$ cat config.mk
export PLATFORM = ihp-sg13g2
export DESIGN_NAME = mips_state_dump
export DESIGN_NICKNAME = d
export VERILOG_FILES = /design/src/rtl/mips_state_dump.sv
export SDC_FILE = /design/constraint.sdc
export NUM_CORES = 1
export LEC_CHECK = 0
export ABC_AREA = 1
export BUFFER_PORTS_ARGS = -buffer_cell sg13g2_buf_2
export CORE_MARGIN = 24
export CORE_UTILIZATION = 43
export DETAILED_ROUTE_END_ITERATION = 7
export PLACE_DENSITY = 0.78
export SLEW_MARGIN = 20
export SYNTH_ARGS = -nofsm -noshare
export SYNTH_HDL_FRONTEND = slang
export SYNTH_SLANG_ARGS = --single-unit
$ cat constraint.sdc
create_clock -name clk -period 1 [get_ports clk]
set_input_delay 0 -clock clk [delete_from_list [all_inputs] [get_ports clk]]
set_output_delay 0 -clock clk [all_outputs]
set_load 0.05 [all_outputs]
$ cat src/rtl/mips_state_dump.sv
// Architectural-state dump engine: streams a register-file window, the low data-memory
// words and (with MIPS_STATE_DUMP_CHECKSUM_EN defined) a trailing checksum beat to a valid/ready sink.
module mips_state_dump #(
  parameter int FIRST_REG = 8,
  parameter int LAST_REG  = 14,
  parameter int MEM_WORDS = 5,
  parameter int DATA_W    = 32
) (
  input  logic              clk,
  input  logic              reset,
  input  logic              start,
  output logic [4:0]        rf_raddr,
  input  logic [DATA_W-1:0] rf_rdata,
  output logic [31:0]       dm_addr,
  input  logic [DATA_W-1:0] dm_rdata,
  output logic              out_valid,
  input  logic              out_ready,
  output logic [7:0]        out_tag,
  output logic [DATA_W-1:0] out_data,
  output logic              busy,
  output logic              dump_done
);

  typedef enum logic [2:0] {
    IDLE,
    REG,
    MEM,
`ifdef MIPS_STATE_DUMP_CHECKSUM_EN
    CSUM,
`endif
    FIN
  } state_t;

  localparam logic [6:0] FIRST_IDX = 7'(FIRST_REG);
  localparam logic [6:0] LAST_IDX  = 7'(LAST_REG);
  localparam logic [6:0] LAST_MEM  = 7'(MEM_WORDS - 1);

  state_t            state, state_nxt;
  logic [6:0]        idx, idx_nxt;
  logic              load;
  logic [DATA_W-1:0] src_data;
  logic [7:0]        src_tag;

`ifdef MIPS_STATE_DUMP_CHECKSUM_EN
  logic [DATA_W-1:0] csum;
`endif

  // Read ports follow idx only while walking their region, so a stall freezes them too.
  assign rf_raddr = (state == REG) ? idx[4:0] : 5'd0;
  assign dm_addr  = (state == MEM) ? {23'd0, idx, 2'b00} : 32'd0;
  assign busy     = (state != IDLE);

  always_comb begin
    state_nxt = state;
    idx_nxt   = idx;
    load      = 1'b0;
    src_data  = rf_rdata;
    src_tag   = {3'b000, idx[4:0]};
    dump_done = 1'b0;
    case (state)
      IDLE: begin
        if (start) begin
          state_nxt = REG;
          idx_nxt   = FIRST_IDX;
        end
      end
      REG: begin
        load = !out_valid || out_ready;
        if (load) begin
          if (idx == LAST_IDX) begin
            state_nxt = MEM;
            idx_nxt   = 7'd0;
          end else begin
            idx_nxt = idx + 7'd1;
          end
        end
      end
      MEM: begin
        src_data = dm_rdata;
        src_tag  = {1'b1, idx};
        load     = !out_valid || out_ready;
        if (load) begin
          if (idx == LAST_MEM) begin
`ifdef MIPS_STATE_DUMP_CHECKSUM_EN
            state_nxt = CSUM;
`else
            state_nxt = FIN;
`endif
            idx_nxt = 7'd0;
          end else begin
            idx_nxt = idx + 7'd1;
          end
        end
      end
`ifdef MIPS_STATE_DUMP_CHECKSUM_EN
      CSUM: begin
        src_data = csum;
        src_tag  = 8'hFF;
        load     = !out_valid || out_ready;
        if (load) state_nxt = FIN;
      end
`endif
      FIN: begin
        // The final beat is already in the output register; finish on its handshake.
        if (out_valid && out_ready) begin
          state_nxt = IDLE;
          dump_done = 1'b1;
        end
      end
      default: state_nxt = IDLE;
    endcase
  end

  always_ff @(posedge clk or negedge reset) begin
    if (!reset) begin
      state     <= IDLE;
      idx       <= 7'd0;
      out_valid <= 1'b0;
      out_tag   <= 8'd0;
      out_data  <= '0;
    end else begin
      state <= state_nxt;
      idx   <= idx_nxt;
      if (load) begin
        out_valid <= 1'b1;
        out_tag   <= src_tag;
        out_data  <= src_data;
      end else if (state == FIN && out_ready) begin
        out_valid <= 1'b0;
      end
    end
  end

`ifdef MIPS_STATE_DUMP_CHECKSUM_EN
  // Running sum of every register and memory word emitted, wrapping at the word width.
  always_ff @(posedge clk or negedge reset) begin
    if (!reset) begin
      csum <= '0;
    end else if (state == IDLE && start) begin
      csum <= '0;
    end else if (load && (state == REG || state == MEM)) begin
      csum <= csum + src_data;
    end
  end
`endif

endmodule

Yosys cells after proc, flatten, opt, wreduce, memory -nomap -nowiden
Index checks and enable logic that the tools add are counted.
{"block": "word_totals", "reg_bits": 51, "output_inout_bits": 80}
{"block": "op_classes", "n_addsub": 1, "n_eq_ne": 11, "mux": 22, "n_reduce_logical": 11}
{"cell": "$mux W7", "n": 5}
{"cell": "$mux W32", "n": 1}
{"cell": "$pmux W7 S3", "n": 1}
{"cell": "$mux W3", "n": 6}
{"cell": "$pmux W3 S4", "n": 1}
{"cell": "$mux W9", "n": 1}
{"cell": "$mux W8", "n": 1}
{"cell": "$ne A2 B1 Y1 const B", "n": 4}
{"cell": "$add A7 B1 Y7 const B", "n": 1}
{"cell": "$eq A7 B3 Y1 const B", "n": 1}
{"cell": "$eq A7 B4 Y1 const B", "n": 1}
{"cell": "$eq A3 B2 Y1 const B", "n": 2}
{"cell": "$reduce_and A6 Y1", "n": 1}
{"cell": "$reduce_bool A3 Y1", "n": 2}
{"cell": "$mux W1", "n": 5}
{"cell": "$mux W5", "n": 1}
{"cell": "$ne A2 B2 Y1 const B", "n": 2}
{"cell": "$reduce_and A4 Y1", "n": 1}
{"cell": "$eq A3 B1 Y1 const B", "n": 1}
{"cell": "$logic_not A3 Y1", "n": 1}
{"cell": "$logic_and A1 B1 Y1", "n": 2}
{"cell": "$reduce_bool A2 Y1", "n": 1}
{"cell": "$reduce_or A2 Y1", "n": 1}
{"cell": "$logic_not A1 Y1", "n": 1}
{"cell": "$logic_or A1 B1 Y1", "n": 1}

Depth between registers and ports, before layout
Gate-level depths: netlist of run 1.
{"block": "logic_depth", "depth_word": 4, "ltp_mapped": 11, "ltp_nobuf": 10}

Worst setup path after synthesis of run 1
No wires, ideal clock.
{"block": "synth_path", "kind": "register -> register", "from": "register out_valid", "to": "register state[0]", "t_arrival_ns": 0.887, "t_required_ns": 0.882, "setup_slack_ns": -0.005, "path_stages_with_launch": 10, "path_buffers": 1, "cell_sequence": "dfrbpq_1 > nand2_1 > nand2_2 > buf_8 > nand2_2 > inv_2 > nand2_2 > nand2_1 > nand2_1 > nand2_1"}
{"block": "synth_via", "elab_chain_cells": 4, "elab_cells_between_ends": 7}
{"element": "start, declared", "line": "16", "source": "output logic out_valid,"}
{"element": "start signal, assigned", "line": "118", "source": "out_valid <= 1'b0;"}
{"element": "start signal, assigned", "line": "125", "source": "out_valid <= 1'b1;"}
{"element": "start signal, assigned", "line": "129", "source": "out_valid <= 1'b0;"}
{"element": "$logic_not A1 Y1", "line": "68, 81"}
{"element": "$logic_or A1 B1 Y1", "line": "68, 81"}
{"element": "$ne A2 B1 Y1 (no line)"}
{"element": "$reduce_and A6 Y1 (no line) *"}
{"element": "end signal, assigned", "line": "122", "source": "state <= state_nxt;"}
{"element": "end, declared", "line": "38", "source": "state_t state, state_nxt;"}
Every way passes the cells marked *; elsewhere a longest branch is shown, timed or not.
A chain may end at the register's enable or synchronous reset.

Worst setup path in the final report of run 1
{"block": "layout_path", "from": "register state[1]", "to": "register state[0]"}
{"block": "layout_via", "elab_chain_cells": 3, "elab_cells_between_ends": 12}
{"element": "$eq A3 B2 Y1, or another cell as far along", "line": "60", "source": "case (state)"}
{"element": "$ne A2 B2 Y1 (no line) / $ne A2 B1 Y1 (equally long branches)"}
{"element": "$reduce_and A6 Y1 (no line)"}
Several ways; a longest one is shown, not always the timed one.

==> summary.txt, run 1 <==
Worst setup path
  • CP max FO: 4
  • WP data required: between 1 and 1.5 ns
  • Slowest cell on the critical path: dfrbpq_2
  • Crit end category: register
  • Crit-path cells: inv_4 -> nor2_2 -> buf_8 -> nor2_2 -> nand2_2 -> nand3_1 -> buf_1 -> nand3_1 -> nand2_1
  • Critical Path AT: around 1.1 ns
  • CP max stage delay: 0.22 ns
  • CP Buf/Inv Count: 3
  • CP startpoint kind: register
  • Critical path's top delay family: simple AND/OR/NAND/NOR gates
  • Critical path class: register to register

Power and ir drop
  • Tot Pwr: approximately 11000 uW
  • Leak Pwr: 0.2719 uW
  • Peak VDD IR: about 0.03 V
  • PD cells: 1485 nW/um^2

Clocking
  • Num CTS Buffers: 9
  • CTS HTree Levels: 3
  • TritonCTS clock tree: built
  • Clock-pin slew on the worst setup and hold paths: ~0.050 ns
  • Clock latency on the worst-skew pair: 0.23 ns
  • Clock root cell: buf_4
  • Clock sinks: 50
  • Max Root-Sink Buffers: 2

Routing
  • Metal4 WL: between 300 and 400 um
  • Vias/cell: around 5.3
  • Remaining antenna violation count: 0
  • Post-DR wirelength/cell: ~27 um
  • DR pass1 iterations: 4
  • Vias: between 2000 and 3000
  • Drt drc: 0
  • DRT Wirelength: roughly 14 mm
  • Metal3 routed WL: around 6.4 mm
  • Drt initial violations: 168
  • Metal2 WL: 7.218 mm

Floorplan
  • Core box area: approximately 11000 um^2
  • Row count: 27
  • Die outline height: around 150 um
  • Die area: about 24000 um^2
  • Initial core utilization: 44.63%
  • Num ports: around 150
  • Tapcell Cnt: 0
  • Die width: ~150 um

Timing
  • Setup WS post-layout: 0.001462 ns
  • Pins over their fanout limit: 0
  • Relative slew margins: 91.03%
  • Final Skew: about 0.0031 ns
  • Tmin final: ~1.0 ns
  • Fin. Hold Viols: 0
  • Worst-Margin Slew: 0.2250 ns
  • Final worst path period share: between 90 and 100%
  • Max Fclk: about 1000 MHz
  • Setup TNS: 0 ns
  • Pins Over Slew Limit: 0
  • Final setup viols: 0
  • RSZ-0062 raised after global routing: true

Placed design
  • GPL Wtd Cong: 0.6099
  • Dpl ws: -0.04412 ns
  • Port Buffer Count: between 100 and 150
  • HPWL after DPL: 10.88 mm
  • Placed cells: approximately 480

Yosys
  • Synth Cell Area: around 4800 um^2
  • Ys flop type: dfrbpq_1
  • Synthesis-stage register bit count: 50
  • Top cell type by total area after synthesis: dfrbpq_1
  • Top cells by area, synth: dfrbpq_1 (51%), nand2_1 (14%), a21o_1 (8.5%)
  • Distinct cells, synth: 22
  • Top cell type's share of synthesized area: around 51%
  • Syn avg cell area: 14.82 um^2
  • Post-synthesis sequential area ratio: between 50 and 60%
  • Yosys synthesis warning count: 1
  • Synth Instances: about 320

Cells and area
  • Diode count: 0
  • Area Growth Syn to Fin: 51.91%
  • Filler cells: about 550
  • Cell Count, Final, Fillers Out: roughly 520
  • Layout cell share with drive strength beyond 1: 41.47%
  • Nets: 579

Global routing
  • Vias in the first global route: 2693
  • GRT Util Overall: between 7 and 8%
  • Largest net degree at the start of global routing: 9
  • Antenna violations before repair: 0
  • Remaining Overflow, GRT: 0
  • Global-route wire length before repair: between 15 and 20 mm

Status
  • Status: finished, final reports clean

Worst hold path
  • Worst Hold Class: input pin to register

Flow run
  • Max cap viols: 0
## cell usage in the layout, fill, tap and decap left out, drive strengths merged
master / synthesis / final
buf: 43 / 200
dfrbpq: 50 / 50
tielo: 1 / 25
a21oi: 40 / 40
mux2: 2 / 2
nand2: 97 / 97
nor3: 1 / 1
a22oi: 1 / 1
nand3: 9 / 9
dlygate4sd3: 0 / 6
nand2b: 1 / 1
o21ai: 7 / 7
xnor2: 2 / 2
a21o: 32 / 32
nor2: 22 / 22
nor2b: 2 / 2
inv: 13 / 19
## worst min-delay path, delay by kind of cell
kind / cells / cell delay [ns]
AND/OR/NAND/NOR: 1 / 0.04
buffers and inverters: 1 / 0.06
AO/OA/AOI/OAI: 2 / 0.12
## timing repair
| action | in CTS | in global routing |
|---|---|---|
| endpoints found under the setup margin | 31 | 54 |
| hold buffers | 1 | 5 |
| hold endpoints to repair | 3 | 4 |
| setup buffers | 3 | 10 |
| pin swaps | 0 | 5 |
| gates resized for setup | 36 | 71 |
## path summary, 6_finish.rpt
path	from	endpoint	slack [ns]	depth (start not counted)
min reg2reg	out_tag[4]$_DFFE_PN0P_	out_tag[4]$_DFFE_PN0P_	0.30	2
min	rf_rdata[6]	out_data[6]$_DFFE_PN0P_	0.02	4
max	state[1]$_DFFE_PN0P_	state[0]$_DFFE_PN0P_	0.001	9
max reg2reg	state[1]$_DFFE_PN0P_	state[0]$_DFFE_PN0P_	0.001	9
max in group asynchronous	reset	out_data[6]$_DFFE_PN0P_	0.25	4
min in group asynchronous	reset	state[1]$_DFFE_PN0P_	0.38	2
## sequential cells by signal, indices dropped and copies added, names as in the netlist
signal / cells
idx: 7
state: 2
out_valid: 1
out_data: 32
out_tag: 8
## cells in the mapped netlist, drive strengths merged, types with 2 or more instances
library cell and count:
a21o 32, a21oi 40, buf 43, dfrbpq 50, inv 13, mux2 2
nand2 97, nand3 9, nor2 22, nor2b 2, o21ai 7, xnor2 2
## kinds of logic (layout without fill, tap and decap cells)
group                  Yosys count  after routing  synth area share, %
AO/OA/AOI/OAI                   80             80                17.62
XOR/XNOR                         2              2               0.6063
buffers and inverters           56            225                8.678
flip-flops                      50             50                51.16
multiplexers                     2              2               0.7579
other                            1             25               0.1516
AND/OR/NAND/NOR                132            132                21.03
## cell type report
| cell class | count | area (um^2) | area share, % |
|---|---|---|---|
| sequential | 50 | 2455 | 33.75 |
| multi-input combinational | 216 | 2087 | 28.69 |
| tie | 25 | 181.4 | 2.494 |
| clock inverter | 6 | 32.66 | 0.4490 |
| inverter | 13 | 88.91 | 1.222 |
| timing repair buffer | 196 | 2292 | 31.50 |
| clock buffer | 10 | 137.9 | 1.896 |
## per-stage QoR
stage | hold WS [ns] | instance area [um^2] | util [%]
floorplan | 0.09701 | 4964 | -
global placement | 0.2470 | 6234 | 58.11
detailed placement | 0.2404 | 6234 | 58.11
CTS | 0.004205 | 6639 | 61.88
global route | -0.0001652 | 7274 | 67.80
finish | 0.02085 | 7274 | 67.80
## power by group
part	total, uW	switching, uW	internal (uW)
combinational	5790	3410	2380
clock	794	433	361
sequential	4220	319	3900
total	10800	4170	6630
## layer usage
metal	part of all wire, %	vias up	track usage [%]
Metal1	-	1427	-
Metal2	52	1222	17.60
Metal3	46	66	12.23
Metal4	2.6	0	0
Metal5	0	-	0
Power figures use the tool's default switching activity.
==> run 2: changes to the inputs <==
- PLACE_DENSITY: 0.78 -> 0.76
==> run 2 against run 1 <==
Clock skew is 0.00080 ns higher. Flip-flop and latch count stayed put. Register-to-register slack better by 0.02 ns. Global-route usage is 0.13 points lower. Clock-buffer cell count stayed put. Clock power is 2% higher. Via count is 3.1% lower. Power is 7.4% lower. Hold slack worse by 0.0048 ns. Worst setup slack better by 0.024 ns. Maximum frequency is 2.4% higher. Design area is 7.7% lower. Critical path type unchanged. Largest cell class unchanged.
==> summary.txt, run 2 (synthesized netlist as in run 1, its figures left out) <==
Global routing
  • Remaining Overflow, GRT: 0 (unchanged)
  • Largest net degree at the start of global routing: 9 (unchanged)
  • Vias in the first global route: 2659 (was 2693)
  • GRT Util Overall: 7.184% (was 7.314%)
  • Antenna violations before repair: 0 (unchanged)
  • Global-route wire length before repair: 18.95 mm (was 19.05 mm)

Timing
  • Max Fclk: 1026 MHz (was 1001 MHz)
  • Final setup viols: 0 (unchanged)
  • RSZ-0062 raised after global routing: true (unchanged)
  • Final worst path period share: 97.47% (was 99.85%)
  • Relative slew margins: 90.59% (was 91.03%)
  • WHS: 0.01608 ns (was 0.02085 ns)
  • Setup TNS: 0 ns (unchanged)
  • Fin. Hold Viols: 0 (unchanged)
  • Tmin final: 0.9747 ns (was 0.9985 ns)
  • Pins Over Slew Limit: 0 (unchanged)
  • Worst-Margin Slew: 0.2360 ns (was 0.2250 ns)
  • Pins over their fanout limit: 0 (unchanged)
  • Final Skew: 0.003935 ns (was 0.003133 ns)

Clocking
  • TritonCTS clock tree: built (unchanged)
  • Clock latency on the worst-skew pair: 0.23 ns (about the same)
  • Num CTS Buffers: 9 (unchanged)
  • CTS HTree Levels: 3 (unchanged)
  • Clock-pin slew on the worst setup and hold paths: 0.05 ns (about the same)
  • Clock sinks: 50 (unchanged)
  • Max Root-Sink Buffers: 2 (unchanged)
  • Clock root cell: buf_4 (unchanged)

Power and ir drop
  • Leak Pwr: 0.2947 uW (was 0.2719 uW)
  • PD cells: 1489 nW/um^2 (was 1485 nW/um^2)
  • Tot Pwr: 10000 uW (was 10800 uW)
  • Peak VDD IR: 0.01315 V (was 0.03072 V)

Floorplan
  • Die width: 153.5 um (unchanged)
  • Initial core utilization: 44.63% (unchanged)
  • Tapcell Cnt: 0 (unchanged)
  • Row count: 27 (unchanged)
  • Die area: 23570 um^2 (unchanged)
  • Die outline height: 153.5 um (unchanged)
  • Core box area: 10730 um^2 (unchanged)
  • Num ports: 148 (unchanged)

Routing
  • DRT Wirelength: 13.03 mm (was 13.96 mm)
  • Drt drc: 0 (unchanged)
  • Drt initial violations: 156 (was 168)
  • Remaining antenna violation count: 0 (unchanged)
  • Vias/cell: 5.292 (was 5.262)
  • Metal2 WL: 6.561 mm (was 7.218 mm)
  • Metal3 routed WL: 6.230 mm (was 6.376 mm)
  • Metal4 WL: 236 um (was 362 um)
  • Top sig layer: Metal4 (unchanged)
  • Post-DR wirelength/cell: 26.21 um (was 27.05 um)
  • DR pass1 iterations: 4 (unchanged)
  • Vias: 2630 (was 2715)

Worst hold path
  • Worst Hold Class: input pin to register (unchanged)

Cells and area
  • Biggest register: out_data (unchanged)
  • Leading cell type in the layout, fill and taps excluded: buf_2 (unchanged)
  • Largest registers: out_data (32), out_tag (8), idx (7) (unchanged)
  • Largest register FFs: 32 (unchanged)
  • Commonest non-fill, non-tap cells in the layout: buf_2 (126), nand2_1 (89), dfrbpq_1 (47) (was buf_2 (117), nand2_1 (85), dfrbpq_1 (47))
  • Diode count: 0 (unchanged)
  • Nets: 560 (was 579)
  • Final core utilization: 62.59% (was 67.80%)
  • Layout cell share with drive strength beyond 1: 38.23% (was 41.47%)
  • Area Growth Syn to Fin: 40.24% (was 51.91%)

Worst setup path
  • CP max FO: 7 (was 4)
  • Worst Reg-to-Reg Cells: 8 (was 9)
  • Reg2Reg Capture Point: out_data[5]$_DFFE_PN0P_ (was state[0]$_DFFE_PN0P_)
  • Crit Reg-Reg Startpoint: state[1]$_DFFE_PN0P_ (unchanged)
  • Critical path capture point: out_data[5]$_DFFE_PN0P_ (was state[0]$_DFFE_PN0P_)
  • Critical Path AT: 1.09 ns (was 1.11 ns)
  • Crit path from: state[1]$_DFFE_PN0P_ (unchanged)
  • WP data required: 1.11 ns (was 1.12 ns)
  • R2R setup slack: 0.03 ns (was 0.001 ns)
  • CP startpoint kind: register (unchanged)
  • Critical path class: register to register (unchanged)
  • Crit end category: register (unchanged)

Flow run
  • Max cap viols: 0 (unchanged)

Status
  • Status: finished, final reports clean (unchanged)

Placed design
  • HPWL after DPL: 10.79 mm (was 10.88 mm)
  • GPL Wtd Cong: 0.5899 (was 0.6099)
  • Port Buffer Count: 122 (unchanged)
[run 2: repair_timing]
action | CTS | global route
hold endpoints to repair | 0 | 2
setup buffers | 6 | 7
endpoints found under the setup margin | 30 | 53
pin swaps | 1 | 1
hold buffers | 0 | 1
gates resized for setup | 29 | 35
[run 2: worst min path at each step]
stage	slack [ns]	endpoint	cells past startpoint	start
2_1_floorplan	0.1	idx[0]$_DFFE_PN0P_	0	reset
4_1_cts	0.008	out_data[12]$_DFFE_PN0P_	1	reset
3_5_place_dp	0.25	out_data[4]$_DFFE_PN0P_	1	reset
6_report	0.02	out_data[4]$_DFFE_PN0P_	4	rf_rdata[4]
5_1_grt	0.002	out_data[7]$_DFFE_PN0P_	4	rf_rdata[7]
3_3_place_gp	0.25	out_data[4]$_DFFE_PN0P_	1	reset
[run 2: worst max-delay path, stage by stage (launching register included)]
cell and delay (ns):
dfrbpq_2 0.21, inv_4 0.04, nand2_2 0.06, nand2_2 0.05
nand2_2 0.09, buf_4 0.12, buf_2 0.11, a21oi_1 0.09
a21o_1 0.09
[run 2: per-stage QoR]
step | setup WS (ns) | area [um^2] | instances
2_1_floorplan | 0.03162 | 4964 | 347
3_3_place_gp | 0.02420 | 6118 | 470
3_5_place_dp | -0.06039 | 6118 | 470
4_1_cts | 0.0004308 | 6514 | 492
5_1_grt | -0.05309 | 6715 | 497
6_report | 0.02528 | 6715 | 497
[run 2: power breakdown]
group | switching [uW] | total (uW) | internal, uW
sequential | 290 | 4190 | 3900
clock | 446 | 807 | 361
combinational | 3180 | 5010 | 1820
total | 3920 | 10000 | 6080
[run 2: layout make-up]
type	instances	area, um^2
Fill cell	579	4013
Clock inverter	6	32.66
Timing Repair Buffer	177	1816
Inverter	13	90.72
Tie cell	25	181.4
Multi-Input combinational cell	216	2001
Clock buffer	10	137.9
Sequential cell	50	2455
[run 2: routing by layer]
metal	track usage [%]	vias to the layer above
Metal1	-	1384
Metal4	0.03843	0
Metal3	12.29	59
Metal5	0	-
Metal2	16.89	1187
==> run 3: changes to the inputs <==
- CORE_UTILIZATION: 43 -> 47
- GPL_ROUTABILITY_DRIVEN: not set -> 0
- PLACE_DENSITY: 0.76 -> 0.79
- clock period: 1 -> 1.1 ns (I/O delays scaled with it)
==> run 3 against run 2 <==
Die area down 5.9%. Global-route usage grew 0.59 points. Wire length up 0.33%. Design area shrank 0.57%. Power shrank 11%. Clock skew up 0.0018 ns. Core utilization increased by 4.8 points. Flip-flop and latch count unchanged. Critical path type unchanged. Critical endpoint is now out_data[29]$_DFFE_PN0P_. Largest power group unchanged. Highest routed layer is now Metal5.
==> summary.txt, run 3 (synthesized netlist as in run 1, its figures left out) <==
Status
  • Status: finished, final reports clean (unchanged)

Power and ir drop
  • PD cells: 1328 nW/um^2 (was 1489 nW/um^2)
  • Peak VDD IR: 0.01445 V (was 0.01315 V)
  • Leak Pwr: 0.2500 uW (was 0.2947 uW)
  • Tot Pwr: 8864 uW (was 10000 uW)

Cells and area
  • Area Growth Syn to Fin: 39.45% (was 40.24%)
  • Filler cells: 491 (was 579)
  • Diode count: 0 (unchanged)
  • Leading cell type in the layout, fill and taps excluded: buf_2 (unchanged)
  • Largest registers: out_data (32), out_tag (8), idx (7) (unchanged)
  • Biggest register: out_data (unchanged)
  • Nets: 568 (was 560)
  • Layout cell share with drive strength beyond 1: 33.53% (was 38.23%)
  • Largest register FFs: 32 (unchanged)
  • Commonest non-fill, non-tap cells in the layout: buf_2 (128), nand2_1 (91), dfrbpq_1 (48) (was buf_2 (126), nand2_1 (89), dfrbpq_1 (47))

Timing
  • Final Skew: 0.005692 ns (was 0.003935 ns)
  • Max Fclk: 965.1 MHz (was 1026 MHz)
  • Relative slew margins: 91.02% (was 90.59%)
  • Pins over their fanout limit: 0 (unchanged)
  • Tmin final: 1.036 ns (was 0.9747 ns)
  • Setup TNS: 0 ns (unchanged)
  • Final worst path period share: 94.20% (was 97.47%)
  • Final setup viols: 0 (unchanged)
  • Pins Over Slew Limit: 0 (unchanged)
  • Fin. Hold Viols: 0 (unchanged)
  • Worst-Margin Slew: 0.2252 ns (was 0.2360 ns)

Clocking
  • CTS HTree Levels: 3 (unchanged)
  • Clock-pin slew on the worst setup and hold paths: 0.05 ns (about the same)
  • Max Root-Sink Buffers: 2 (unchanged)
  • Clock sinks: 50 (unchanged)
  • Clock root cell: buf_4 (unchanged)
  • Clock latency on the worst-skew pair: 0.24 ns (was 0.23 ns)
  • Num CTS Buffers: 9 (unchanged)
  • TritonCTS clock tree: built (unchanged)

Placed design
  • HPWL after DPL: 10.72 mm (was 10.79 mm)
  • Port Buffer Count: 122 (unchanged)

Global routing
  • Metal4 Track Usage GR: 0% (was 0.03843%)
  • Largest net degree at the start of global routing: 9 (unchanged)
  • Remaining Overflow, GRT: 0 (unchanged)
  • Global routing's busiest layer: Metal2 (unchanged)
  • Global-route wire length before repair: 18.72 mm (was 18.95 mm)
  • Vias in the first global route: 2698 (was 2659)
  • Grt Metal2 use: 18.79% (was 16.89%)
  • Antenna violations before repair: 0 (unchanged)
  • Metal3 usage: 12.93% (was 12.29%)
  • GRT Util Overall: 7.778% (was 7.184%)

Worst setup path
  • Reg2Reg Capture Point: out_data[29]$_DFFE_PN0P_ (was out_data[5]$_DFFE_PN0P_)
  • CP max FO: 7 (unchanged)
  • Critical path class: register to register (unchanged)
  • WP data required: 1.22 ns (was 1.11 ns)
  • Critical Path AT: 1.15 ns (was 1.09 ns)
  • CP startpoint kind: register (unchanged)
  • Crit Reg-Reg Startpoint: state[1]$_DFFE_PN0P_ (unchanged)
  • Crit end category: register (unchanged)
  • Worst Reg-to-Reg Cells: 9 (was 8)
  • R2R setup slack: 0.06 ns (was 0.03 ns)

Routing
  • Post-DR wirelength/cell: 25.93 um (was 26.21 um)
  • Vias/cell: 5.202 (was 5.292)
  • DR pass1 iterations: 4 (unchanged)
  • Vias: 2622 (was 2630)
  • DRT Wirelength: 13.07 mm (was 13.03 mm)
  • Remaining antenna violation count: 0 (unchanged)
  • Drt initial violations: 167 (was 156)
  • Drt drc: 0 (unchanged)

Floorplan
  • Row count: 26 (was 27)
  • Num ports: 148 (unchanged)
  • Initial core utilization: 48.33% (was 44.63%)
  • Core box area: 9907 um^2 (was 10730 um^2)
  • Die outline height: 148.9 um (was 153.5 um)
  • Die area: 22180 um^2 (was 23570 um^2)
  • Tapcell Cnt: 0 (unchanged)
  • Die width: 148.9 um (was 153.5 um)

Worst hold path
  • Hold Path Origin: dm_rdata[18] (was rf_rdata[4])
  • Cells on Worst Hold Path: 4 (unchanged)
  • Hold Path Sink: out_data[18]$_DFFE_PN0P_ (was out_data[4]$_DFFE_PN0P_)
  • Worst Hold Class: input pin to register (unchanged)

Flow run
  • Max cap viols: 0 (unchanged)
## run 3: critical path, cell delays in order, from the launching register on
cell	delay, ns
dfrbpq_2	0.21
inv_2	0.07
nand2_2	0.07
nand2_2	0.05
nand2_2	0.06
buf_4	0.09
buf_4	0.09
buf_2	0.11
a21oi_1	0.10
a21o_1	0.09
## run 3: worst max-delay path by stage
stage | startpoint | end | slack, ns | depth (start not counted)
detailed placement | state[1]$_DFFE_PN0P_ | out_data[21]$_DFFE_PN0P_ | 0.02 | 8
global route | state[0]$_DFFE_PN0P_ | dm_addr[4] | -0.04 | 6
finish | state[1]$_DFFE_PN0P_ | out_data[29]$_DFFE_PN0P_ | 0.06 | 9
global placement | state[1]$_DFFE_PN0P_ | out_data[22]$_DFFE_PN0P_ | 0.06 | 8
floorplan | out_valid$_DFFE_PN0P_ | state[0]$_DFFE_PN0P_ | 0.1 | 9
CTS | state[0]$_DFFE_PN0P_ | dm_addr[3] | 0.00004 | 6
## run 3: power by group
group          switching, uW  internal (uW)  total, uW
Clock                    410            318        729
Combinational           2810           1510       4320
Sequential               274           3540       3810
## run 3: through the flow
stage | util (%) | hold slack [ns] | setup slack (ns) | std cells | cell area (um^2)
2_1_floorplan | - | 0.09701 | 0.09504 | 347 | 4962
3_3_place_gp | 61.90 | 0.2447 | 0.05664 | 470 | 6133
3_5_place_dp | 61.90 | 0.2464 | 0.02165 | 470 | 6133
4_1_cts | 64.80 | 0.00004019 | 0.00004141 | 491 | 6419
5_1_grt | 67.40 | 0.00007835 | -0.04273 | 504 | 6677
6_report | 67.40 | 0.01249 | 0.06384 | 504 | 6677
## run 3: layout make-up
class	instances	area, um^2	share of cell area, %
clock buffer	9	130.6	1.957
clock inverter	6	32.66	0.4891
inverter	13	76.20	1.141
multi-input combinational	216	1931	28.91
sequential	50	2453	36.74
tie	25	181.4	2.717
timing repair buffer	185	1872	28.04
## run 3: what timing repair did
action	in CTS	in global routing
setup buffers	0	7
pin swaps	0	2
endpoints found under the hold margin	9	4
resized for setup	5	19
hold buffers	6	6
endpoints found under the setup margin	3	46
## run 3: metal layers
metal / share of wire [%] / vias up / wire, um
Metal5: 0.077 / - / 10
Metal4: 1.4 / 2 / 180
Metal3: 46 / 45 / 6060
Metal2: 52 / 1180 / 6819
Metal1: - / 1395 / -
